<file path="src/rtl/conv3x3_window_gen.sv">
// 3x3 sliding-window generator: buffers two image rows and emits one packed
// window per interior pixel position, with first/last flags and a frame_done pulse.
module conv3x3_window_gen #(
   parameter int unsigned IMG_W = 8,
   parameter int unsigned IMG_H = 8,
   parameter int unsigned PIX_W = 8
) (
   input  logic                 clk,
   input  logic                 rst_n,
   input  logic [PIX_W-1:0]     pix_in,
   input  logic                 pix_valid,
   output logic                 pix_ready,
   output logic [9*PIX_W-1:0]   win_out,
   output logic                 win_valid,
   input  logic                 win_ready,
   output logic                 win_first,
   output logic                 win_last,
   output logic                 frame_done
);

   localparam int unsigned COL_W = $clog2(IMG_W);
   localparam int unsigned ROW_W = $clog2(IMG_H);
   localparam int unsigned WIN_W = 9 * PIX_W;

   logic [PIX_W-1:0] lb0_q [IMG_W];
   logic [PIX_W-1:0] lb1_q [IMG_W];

   logic [COL_W-1:0] col_q, col_d;
   logic [ROW_W-1:0] row_q, row_d;
   logic [WIN_W-1:0] win_sr_q, win_sr_d;
   logic [WIN_W-1:0] win_out_q, win_out_d;
   logic             win_valid_q, win_valid_d;
   logic             win_first_q, win_first_d;
   logic             win_last_q, win_last_d;
   logic             frame_done_q, frame_done_d;

   logic accept;
   logic col_end;
   logic row_end;
   logic emit;

   // Single output stage: a held window stalls every incoming pixel.
   assign pix_ready = !win_valid_q || win_ready;
   assign accept    = pix_valid && pix_ready;
   assign col_end   = (col_q == COL_W'(IMG_W - 1));
   assign row_end   = (row_q == ROW_W'(IMG_H - 1));
   assign emit      = accept && (row_q >= ROW_W'(2)) && (col_q >= COL_W'(2));

   always_comb begin
      col_d        = col_q;
      row_d        = row_q;
      win_sr_d     = win_sr_q;
      win_out_d    = win_out_q;
      win_valid_d  = win_valid_q && !win_ready;
      win_first_d  = win_first_q;
      win_last_d   = win_last_q;
      frame_done_d = 1'b0;

      if (accept) begin
         col_d        = col_end ? '0 : col_q + COL_W'(1);
         frame_done_d = col_end && row_end;
         if (col_end) begin
            row_d = row_end ? '0 : row_q + ROW_W'(1);
         end
         // Shift window left; new right column is {two rows up, one row up, current}.
         win_sr_d[PIX_W*0 +: PIX_W] = win_sr_q[PIX_W*1 +: PIX_W];
         win_sr_d[PIX_W*1 +: PIX_W] = win_sr_q[PIX_W*2 +: PIX_W];
         win_sr_d[PIX_W*3 +: PIX_W] = win_sr_q[PIX_W*4 +: PIX_W];
         win_sr_d[PIX_W*4 +: PIX_W] = win_sr_q[PIX_W*5 +: PIX_W];
         win_sr_d[PIX_W*6 +: PIX_W] = win_sr_q[PIX_W*7 +: PIX_W];
         win_sr_d[PIX_W*7 +: PIX_W] = win_sr_q[PIX_W*8 +: PIX_W];
         win_sr_d[PIX_W*2 +: PIX_W] = lb1_q[col_q];
         win_sr_d[PIX_W*5 +: PIX_W] = lb0_q[col_q];
         win_sr_d[PIX_W*8 +: PIX_W] = pix_in;
      end

      if (emit) begin
         win_out_d   = win_sr_d;
         win_valid_d = 1'b1;
         win_first_d = (row_q == ROW_W'(2)) && (col_q == COL_W'(2));
         win_last_d  = row_end && col_end;
      end
   end

   always_ff @(posedge clk or negedge rst_n) begin
      if (!rst_n) begin
         col_q        <= '0;
         row_q        <= '0;
         win_sr_q     <= '0;
         win_out_q    <= '0;
         win_valid_q  <= 1'b0;
         win_first_q  <= 1'b0;
         win_last_q   <= 1'b0;
         frame_done_q <= 1'b0;
      end else begin
         col_q        <= col_d;
         row_q        <= row_d;
         win_sr_q     <= win_sr_d;
         win_out_q    <= win_out_d;
         win_valid_q  <= win_valid_d;
         win_first_q  <= win_first_d;
         win_last_q   <= win_last_d;
         frame_done_q <= frame_done_d;
      end
   end

   // Line buffers hold no reset; rows 0-1 of every frame overwrite them before use.
   always_ff @(posedge clk) begin
      if (accept) begin
         lb1_q[col_q] <= lb0_q[col_q];
         lb0_q[col_q] <= pix_in;
      end
   end

   assign win_out    = win_out_q;
   assign win_valid  = win_valid_q;
   assign win_first  = win_first_q;
   assign win_last   = win_last_q;
   assign frame_done = frame_done_q;

endmodule

</file>
<file path="config.mk">
export PLATFORM = asap7
export DESIGN_NAME = conv3x3_window_gen
export DESIGN_NICKNAME = d
export VERILOG_FILES = /design/src/rtl/conv3x3_window_gen.sv
export SDC_FILE = /design/constraint.sdc
export NUM_CORES = 1
export LEC_CHECK = 0
export BUFFER_PORTS_ARGS = -buffer_cell BUFx2_ASAP7_75t_R
export CELL_PAD_IN_SITES_DETAIL_PLACEMENT = 0
export CELL_PAD_IN_SITES_GLOBAL_PLACEMENT = 1
export CORE_MARGIN = 1
export CORE_UTILIZATION = 40
export CORNER = TC
export CTS_CLUSTER_DIAMETER = 30
export DETAILED_ROUTE_END_ITERATION = 16
export GPL_TIMING_DRIVEN = 0
export PLACE_DENSITY_LB_ADDON = 0.15
export SYNTH_ARGS = -nofsm -noshare
export SYNTH_HDL_FRONTEND = slang
export SYNTH_SLANG_ARGS = --single-unit
</file>
<file path="constraint.sdc">
# times in ps, capacitances in fF
create_clock -name clk -period 260 [get_ports clk]
set_input_delay 52 -clock clk [delete_from_list [all_inputs] [get_ports clk]]
set_output_delay 52 -clock clk [all_outputs]
set_load 1 [all_outputs]
</file>
==> reports/qor.txt, run 1 <==
Min-Delay Path Class: in2async
Iter 0 DRT Violations: 245
CTS root buffer: BUFx8
Max VDD drop: 9.95 mV
Largest net degree at the start of global routing: 59
Asr flop ratio synth: 54.6%
CP max stage delay: 67 ps
RePlAce Congestion: 0.565
Seq cells post-synth: 282
Fin nets: 1563
CP startpoint kind: flop
Reg-to-Reg Start: col_q[0]$_DFFE_PN0P_
Kind of critical path: reg2reg
CP max stage cell: DFFASRHQNx1
Worst hold-check slack: 4.10 ps
Hold Fails Final Rpt: 0
CP endpoint kind: flop
Ys Warns: 1
Vias in the first global route: 10667
Clock Sinks: 282
CTS tree: done
Slew HR: 66.2%
Ys flop type: DFFASRHQNx1
PwrDens: 32200 nW/µm²
Std-Cell Rows: 79
Leak: 0.192 µW
Final period util: 107%
Crit-path leading delay family: compound AO/OA/AOI/OAI gates
MaxCap Viol Count: 0
Global-route wire length before repair: 6.46 mm
Worst skew pair latency: 87 ps
Worst Path Buf+Inv: 2
Post-Syn Instances: 1210
Setup_tns: -1206 ps
DR WL M4: 280 µm
Failing checks: negative setup slack
Drt first pass iters: 3
Status: finished, violations left
Initial core utilization: 40.4%
Fin crit period: 278 ps
Worst-path clk slew: 17 ps
Post-DP HPWL: 3.08 mm
Mapped Area: 184 µm²
Die height: 23.5 µm
Sequential area share after synthesis: 52.0%
Share of layout cells above drive strength 1: 39.7%
Num CTS Buffers: 17
Slew at the pin with the worst max-slew slack: 108 ps
Die Area: 550 µm²
Most frequent cells in the layout: DFFASRHQNx1, TIEHIx1, AO21x1, DFFHQNx1
Crit-path max FO: 8
Crit path required time: 329 ps
Area growth from synthesis to layout: 25.8%
RSZ-0062 raised after global routing: yes
CP startpoint: col_q[0]$_DFFE_PN0P_
Pins Over Slew Limit: 0
DRC viols: 0
Worst-path cell chain: BUFx6f -> OA211x2 -> AND2x4 -> BUFx12f -> NOR2x1 -> AO31x2
FMAX: 3.59 GHz
Wire length per cell: 2.64 µm
Grt ovf: 0
Deepest clock path buffer count: 3
# diodes: 0
Via Count: 12114
Netlist cell types: 34
Final ANT Viol Nets: 0
Arrival time of the worst setup path: 347 ps
Setup ws final: -18.3 ps
Die W: 23.5 µm
Final setup viols: 162
Avg Inst Size Synth: 0.152 µm²
WL M3: 2.20 mm
M2 wire length: 1.97 mm
IO Pins: 89
Drt total wl: 4.53 mm
GR Util All Layers: 9.34%
Port Buffers: 80
Via density: 7.05
Core area: 456 µm²
Setup Skew: 9.55 ps
Reg-to-reg slack, setup: -18 ps
CTS H-tree lvls: 1
worst min-delay path: cells and delay by family:
| kind | cells | cell delay, ps |
|---|---|---|
| buf+inv | 3 | 61 |
report_power, final:
| part | internal [µW] | switching [µW] |
|---|---|---|
| logic | 2060 | 1710 |
| registers | 2350 | 418 |
| clock network | 471 | 447 |
| total | 4880 | 2580 |
cell families (layout without fill, tap and decap cells):
group / after synthesis / after routing / share of synthesized area, %
other cells: 1 / 154 / 0.0238
simple gates: 385 / 387 / 18.5
flops: 282 / 282 / 52.0
buf+inv: 180 / 376 / 6.29
compound gates: 358 / 358 / 22.9
xor+xnor: 4 / 4 / 0.348
metrics by stage:
stage	cell area (µm²)	utilization [%]	setup WS, ps	instances	total power [µW]
floorplan	191	-	0.819	1363	5160
global placement	201	44.1	-94.5	1601	5780
detailed placement	202	44.3	-39.5	1603	5790
CTS	222	48.7	-17.0	1691	7190
global route	232	50.8	-22.6	1719	7700
finish	232	50.8	-18.3	1719	7460
path summary, 6_finish.rpt:
kind | end | cells after the start
worst min-delay path | win_out[54]$_DFFE_PN0P_ | 3
worst max-delay path | lb1_q[0][4]$_DFFE_PP_ | 6
max in group asynchronous | win_sr_q[31]$_DFF_PN0_ | 5
worst max register to register | lb1_q[0][4]$_DFFE_PP_ | 6
worst min register to register | win_sr_q[5]$_DFF_PN0_ | 1
min in group clk | lb0_q[1][4]$_DFFE_PP_ | 2
flip-flops by register name, indices dropped and copies added (netlist names):
signal	count
col_q	3
frame_done	1
lb0_q	64
lb1_q	64
row_q	3
win_first	1
win_last	1
win_out	72
win_sr_q	72
win_valid	1
per-layer routing:
layer | up-vias | part of all wire [%] | track usage [%]
M7 | - | 0 | 0
M6 | 0 | 0 | 0
M5 | 0 | 1.9 | 1.42
M4 | 82 | 6.2 | 1.44
M3 | 455 | 48 | 18.7
M2 | 7094 | 43 | 24.1
M1 | 4483 | - | -
cell usage after synthesis (3+ instances only):
cell / n / area share [%]
AND2x2: 159 / 7.6
DFFASRHQNx1: 154 / 32
AO21x1: 151 / 7.2
DFFHQNx1: 128 / 20
NAND2x1: 126 / 6.0
INVx1: 90 / 2.1
NOR2x1: 77 / 3.7
OA21x2: 68 / 3.8
AOI21x1: 54 / 3.4
BUFx2: 53 / 2.1
AO31x2: 28 / 3.5
BUFx3: 27 / 1.3
OA31x2: 18 / 2.1
AOI22x1: 16 / 1.3
AO32x1: 9 / 0.57
AND4x1: 8 / 0.44
BUFx6f: 7 / 0.55
AO33x2: 6 / 0.48
OR4x1: 5 / 0.28
OR3x1: 4 / 0.19
AND3x1: 3 / 0.14
timing repair:
action                                  CTS  global route
hold endpoints to repair                 48             0
setup buffers                            45            15
hold buffers                              3             0
gates cloned                             16            16
gates resized for setup                 198           148
endpoints found under the setup margin  193           214
pin swaps                                76            30
cell type report:
type                    instances  area, µm²
tie cells                     154       6.74
flip-flops and latches        282       95.7
clock inverters                 4      0.510
plain buffers                  82       13.4
multi-input cells             749       82.1
well taps                     158       4.61
inverters                      92       4.17
repair buffers                172       18.5
clock buffers                  25       5.88
fillers                      2341        224
repair inverters                1     0.0875
Note: power is estimated with default switching activity, not from simulation.
==> inputs of run 2 (changes only) <==
--- a/config.mk
+++ b/config.mk
@@ -11,6 +11,7 @@
 export CORE_MARGIN = 1
 export CORE_UTILIZATION = 40
 export CORNER = TC
+export CTS_BUF_LIST = BUFx8_ASAP7_75t_R
 export CTS_CLUSTER_DIAMETER = 30
 export DETAILED_ROUTE_END_ITERATION = 16
 export GPL_TIMING_DRIVEN = 0
==> reports/qor.txt, run 2 (synthesized netlist as in run 1, its figures left out) <==
Pins Over Slew Limit: 0 (unchanged)
CTS root buffer: BUFx8
Slew HR: 63.1% (-3.0 points)
PwrDens: 32000 nW/µm² (-0.71%)
Die W: 23.5 µm (unchanged)
Fin crit period: 281 ps (+2.60 ps)
Grt M3 use: 19.2% (+0.53 points)
Post-DP Area: 202 µm² (unchanged)
Global-route wire length before repair: 6.56 mm (+1.4%)
Deepest clock path buffer count: 3 (unchanged)
Wire length per cell: 2.61 µm (-1.1%)
Leak: 0.193 µW (+0.69%)
Area growth from synthesis to layout: 27.1%
Max VDD drop: 10.4 mV (+4.1%)
R2R depth: 8 (+2)
# diodes: 0 (unchanged)
Final setup viols: 162 (unchanged)
Slew at the pin with the worst max-slew slack: 118 ps (+9.61 ps)
Initial core utilization: 40.4% (unchanged)
Core area: 456 µm² (unchanged)
RSZ-0062 raised after global routing: yes
Num CTS Buffers: 36 (+19)
CP endpoint kind: flop
Final instance area: 234 µm² (+1.0%)
MaxCap Viol Count: 0 (unchanged)
Via Count: 12358 (+2.0%)
Port Buffers: 80 (unchanged)
Fin util: 51.3% (+0.51 points)
Kind of critical path: reg2reg
Post-DP HPWL: 3.08 mm (unchanged)
Share of layout cells above drive strength 1: 41.6% (+1.9 points)
Failing checks: negative setup slack
FMAX: 3.56 GHz (-0.93%)
Crit-path max FO: 5 (-3)
Crit path required time: 336 ps (+7 ps)
Std-Cell Rows: 79 (unchanged)
CTS tree: done
Die height: 23.5 µm (unchanged)
CP startpoint kind: flop
Setup Skew: 5.43 ps (-4.13 ps)
Arrival time of the worst setup path: 357 ps (+10 ps)
RePlAce Congestion: 0.565 (unchanged)
Worst skew pair latency: 83 ps (-3 ps)
Clock Sinks: 282 (unchanged)
Largest net degree at the start of global routing: 59 (unchanged)
Hold Fails Final Rpt: 0 (unchanged)
Setup_tns: -1098 ps (+107 ps)
GR Util All Layers: 9.59% (+0.25 points)
Worst-path clk slew: 15 ps (-2 ps)
Min-Delay Path Class: in2async
DRC viols: 0 (unchanged)
Most frequent cells in the layout: DFFASRHQNx1, TIEHIx1, AO21x1, AND2x2, DFFHQNx1
M2 GRT Util: 23.8% (-0.33 points)
GRT busiest layer: M2
Layout fillers: 2341 (unchanged)
Final period util: 108% (+1.0 points)
Status: finished, violations left
Iter 0 DRT Violations: 215 (-12%)
Post-layout total power: 7480 µW (+0.30%)
IO Pins: 89 (unchanged)
Vias in the first global route: 10869 (+1.9%)
Via density: 7.04 (-0.14%)
Setup ws final: -20.9 ps (-2.60 ps)
Final ANT Viol Nets: 0 (unchanged)
Fin nets: 1583 (+1.3%)
CTS H-tree lvls: 2 (+1)
Drt first pass iters: 4 (+1)
Grt ovf: 0 (unchanged)
Die Area: 550 µm² (unchanged)
Drt total wl: 4.58 mm (+1.1%)
GR Util M4: 1.90% (+0.45 points)
run 2: changes by cell type in the layout (fill, tap and decap cells not counted), sizes merged:
cell / delta
BUF: +17
CKINVDC: -1
INV: +20
NOR2: +1
run 2: layout make-up:
| class | instances | area, µm² | share of cell area, % |
|---|---|---|---|
| Buffer | 81 | 14.2 | 6.05 |
| Clock buffer | 41 | 7.17 | 3.07 |
| Clock inverter | 24 | 1.25 | 0.536 |
| Inverter | 92 | 4.17 | 1.78 |
| Multi-Input combinational cell | 750 | 82.2 | 35.1 |
| Sequential cell | 282 | 95.7 | 40.9 |
| Tap cell | 158 | 4.61 | 1.97 |
| Tie cell | 154 | 6.74 | 2.88 |
| Timing Repair Buffer | 174 | 18.0 | 7.68 |
run 2: critical path: stages (launching register included):
cell and delay, ps:
DFFASRHQNx1 76, BUFx3 28, OA21x2 30, BUFx6f 22, AND4x1 37, BUFx6f 26
BUFx6f 21, NOR2x1 9, AO21x1 23
run 2: timing repair:
action,4_1_cts,5_1_grt
pin swaps,33,45
setup buffers,45,20
hold buffers,3,0
resized for setup,198,136
endpoints found under the hold margin,48,0
cloned,13,15
endpoints found under the setup margin,196,210
run 2: through the flow:
step / std cells / setup WS, ps / hold slack, ps
global route: 1756 / -20.7 / 3.58
CTS: 1725 / -18.1 / 6.42
finish: 1756 / -20.9 / 6.88
detailed placement: 1603 / -39.5 / 55.2
global placement: 1601 / -94.5 / 54.8
floorplan: 1363 / 0.819 / 30.8
run 2: metal layers:
layer  wire length [µm]  part of all wire (%)
M2                 1950                    43
M3                 2230                    49
M4                  303                   6.6
M5                   98                   2.1
M6                    0                     0
M7                    0                     0
run 2: final timing paths:
check	from	to	slack, ps
max	win_valid$_DFF_PN0_	lb0_q[5][4]$_DFFE_PP_	-21
max reg2reg	win_valid$_DFF_PN0_	lb0_q[5][4]$_DFFE_PP_	-21
min reg2reg	win_sr_q[5]$_DFF_PN0_	win_sr_q[5]$_DFF_PN0_	55
min in group clk	pix_in[4]	lb0_q[0][4]$_DFFE_PP_	9
max in group asynchronous	rst_n	win_sr_q[39]$_DFF_PN0_	94
min	rst_n	win_out[58]$_DFFE_PN0P_	7
run 2: power by group:
part           total (µW)  switching (µW)  leakage [µW]  internal (µW)
Combinational        3670            1690         0.125           1980
Clock                1030             475        0.0108            553
Sequential           2780             433        0.0574           2350
Total                7480            2600         0.193           4880
==> inputs of run 3 (changes only) <==
--- a/config.mk
+++ b/config.mk
@@ -8,12 +8,13 @@
 export BUFFER_PORTS_ARGS = -buffer_cell BUFx2_ASAP7_75t_R
 export CELL_PAD_IN_SITES_DETAIL_PLACEMENT = 0
 export CELL_PAD_IN_SITES_GLOBAL_PLACEMENT = 1
-export CORE_MARGIN = 1
+export CORE_MARGIN = 2
 export CORE_UTILIZATION = 40
 export CORNER = TC
 export CTS_BUF_LIST = BUFx8_ASAP7_75t_R
 export CTS_CLUSTER_DIAMETER = 30
 export DETAILED_ROUTE_END_ITERATION = 16
+export GPL_ROUTABILITY_DRIVEN = 0
 export GPL_TIMING_DRIVEN = 0
 export PLACE_DENSITY_LB_ADDON = 0.15
 export SYNTH_ARGS = -nofsm -noshare
==> reports/qor.txt, run 3 (synthesized netlist as in run 1, its figures left out) <==
Deepest clock path buffer count: 3 (unchanged)
Final period util: 106% (-1.8 points)
Setup_tns: -1266 ps (-168 ps)
Initial core utilization: 40.9% (+0.52 points)
Setup Skew: 5.40 ps (-0.0274 ps)
FMAX: 3.62 GHz (+1.7%)
Pins Over Slew Limit: 0 (unchanged)
Area growth from synthesis to layout: 30.0%
Post-DP HPWL: 3.15 mm (+2.3%)
Leak: 0.204 µW (+5.4%)
Core area: 450 µm² (-1.3%)
Worst-path clk slew: 16 ps (about the same)
# diodes: 0 (unchanged)
Grt ovf: 0 (unchanged)
Post-Layout Cell Count: 1757 (+0.057%)
Status: finished, violations left
Arrival time of the worst setup path: 339 ps (-18 ps)
Slew HR: 58.7% (-4.5 points)
Std-Cell Rows: 78 (-1.3%)
Vias in the first global route: 10969 (+0.92%)
CP endpoint kind: flop
M2 wire length: 1.95 mm (about the same)
Fin util: 53.2% (+1.9 points)
CTS root buffer: BUFx8
Die height: 25.5 µm (+8.5%)
Port Buffers: 80 (unchanged)
DRC viols: 0 (unchanged)
Most frequent cells in the layout: DFFASRHQNx1, TIEHIx1, AO21x1, DFFHQNx1, NAND2x1
Iter 0 DRT Violations: 232 (+7.9%)
Crit-path max FO: 4 (-1)
Die W: 25.5 µm (+8.5%)
Drt total wl: 4.70 mm (+2.5%)
WL M3: 2.27 mm (+2.1%)
Share of layout cells above drive strength 1: 42.5% (+0.92 points)
CP max stage delay: 74 ps (-2 ps)
Wire length per cell: 2.67 µm (+2.4%)
Drt first pass iters: 4 (unchanged)
Post-DP Area: 202 µm² (about the same)
Worst skew pair latency: 83 ps (about the same)
Failing checks: negative setup slack
Slew at the pin with the worst max-slew slack: 132 ps (+14.3 ps)
Fin crit period: 276 ps (-4.68 ps)
CP startpoint kind: flop
Max VDD drop: 10.8 mV (+4.3%)
IO Pins: 89 (unchanged)
Via Count: 12252 (-0.86%)
Hold Fails Final Rpt: 0 (unchanged)
GR Util All Layers: 8.44% (-1.1 points)
Via density: 6.97 (-0.91%)
RSZ-0062 raised after global routing: yes
Final instance area: 239 µm² (+2.3%)
Register Area: 95.7 µm² (unchanged)
CP max stage cell: DFFASRHQNx1
Die Area: 648 µm² (+18%)
Min-Delay Path Class: in2reg
Multi-input gate area: 85.6 µm² (+4.1%)
Placed Cells: 1601 (-0.12%)
Largest net degree at the start of global routing: 60 (+1.7%)
Fin nets: 1590 (+0.44%)
Worst-path cell chain: OAI21x1 -> BUFx6f -> OR4x2 -> OR3x1 -> XOR2x2
CTS H-tree lvls: 2 (unchanged)
MaxCap Viol Count: 0 (unchanged)
Num CTS Buffers: 36 (unchanged)
Setup ws final: -16.2 ps (+4.68 ps)
PwrDens: 32000 nW/µm² (about the same)
Kind of critical path: reg2reg
Final setup viols: 181 (+12%)
CTS tree: done
Final ANT Viol Nets: 0 (unchanged)
Crit path required time: 323 ps (-13 ps)
Uppermost routed layer: M5
Layout fillers: 2297 (-1.9%)
DR WL M4: 350 µm (+16%)
Global-route wire length before repair: 6.79 mm (+3.6%)
Clock Sinks: 282 (unchanged)
==> run 3: stage by stage <==
step	hold WS, ps	setup WS, ps	total power [µW]
after global routing	7.54	-20.8	7920
final	10.6	-16.2	7660
after floorplan	30.8	0.819	5160
after global placement	54.6	-77.2	5790
after CTS	7.61	-13.5	7330
after detailed placement	55.1	-44.1	5810
==> run 3: cell type report <==
type	instances	share of cell area (%)
multi-input combinational	749	35.8
clock inverter	17	0.353
inverter	92	1.74
tie	154	2.81
clock buffer	44	3.22
tap	156	1.90
timing repair buffer	180	8.35
buffer	83	5.91
sequential	282	40.0
==> run 3: path summary, 6_finish.rpt <==
| check | to | cells after the start | slack (ps) | start |
|---|---|---|---|---|
| max in group asynchronous | win_out[70]$_DFFE_PN0P_ | 4 | 157 | rst_n |
| min reg2reg | win_sr_q[6]$_DFF_PN0_ | 1 | 55 | win_sr_q[6]$_DFF_PN0_ |
| max | row_q[2]$_DFFE_PN0P_ | 5 | -16 | win_valid$_DFF_PN0_ |
| min in group asynchronous | win_sr_q[6]$_DFF_PN0_ | 3 | 13 | rst_n |
| min | lb0_q[2][3]$_DFFE_PP_ | 2 | 11 | pix_in[3] |
| max reg2reg | row_q[2]$_DFFE_PN0P_ | 5 | -16 | win_valid$_DFF_PN0_ |
==> run 3: timing repair <==
item                                   in CTS  in global routing
hold buffers                                3                  0
setup endpoints to repair                 208                209
resized for setup                         255                164
cloned                                     18                 11
endpoints found under the hold margin      47                  0
setup buffers                              49                 19
pin swaps                                  45                 53
==> run 3: per-layer routing <==
layer  global-route usage [%]  vias to the layer above
M1                          -                     4550
M2                       21.1                     7006
M3                       16.5                      594
M4                       1.71                      102
M5                       1.92                        0
M6                          0                        0
M7                          0                        -
==> run 3: report_power, final <==
group          internal [µW]  leakage, µW  switching [µW]
clock                    584       0.0111             469
sequential              2350       0.0574             451
combinational           2080        0.135            1720
==> run 3: worst max-delay path, delay by kind of cell (launching register included) <==
kind / cells / cell delay [ps]
XOR/XNOR: 1 / 38
buffers and inverters: 1 / 24
AND/OR/NAND/NOR: 2 / 97
flip-flops: 1 / 74
AO/OA/AOI/OAI: 1 / 24
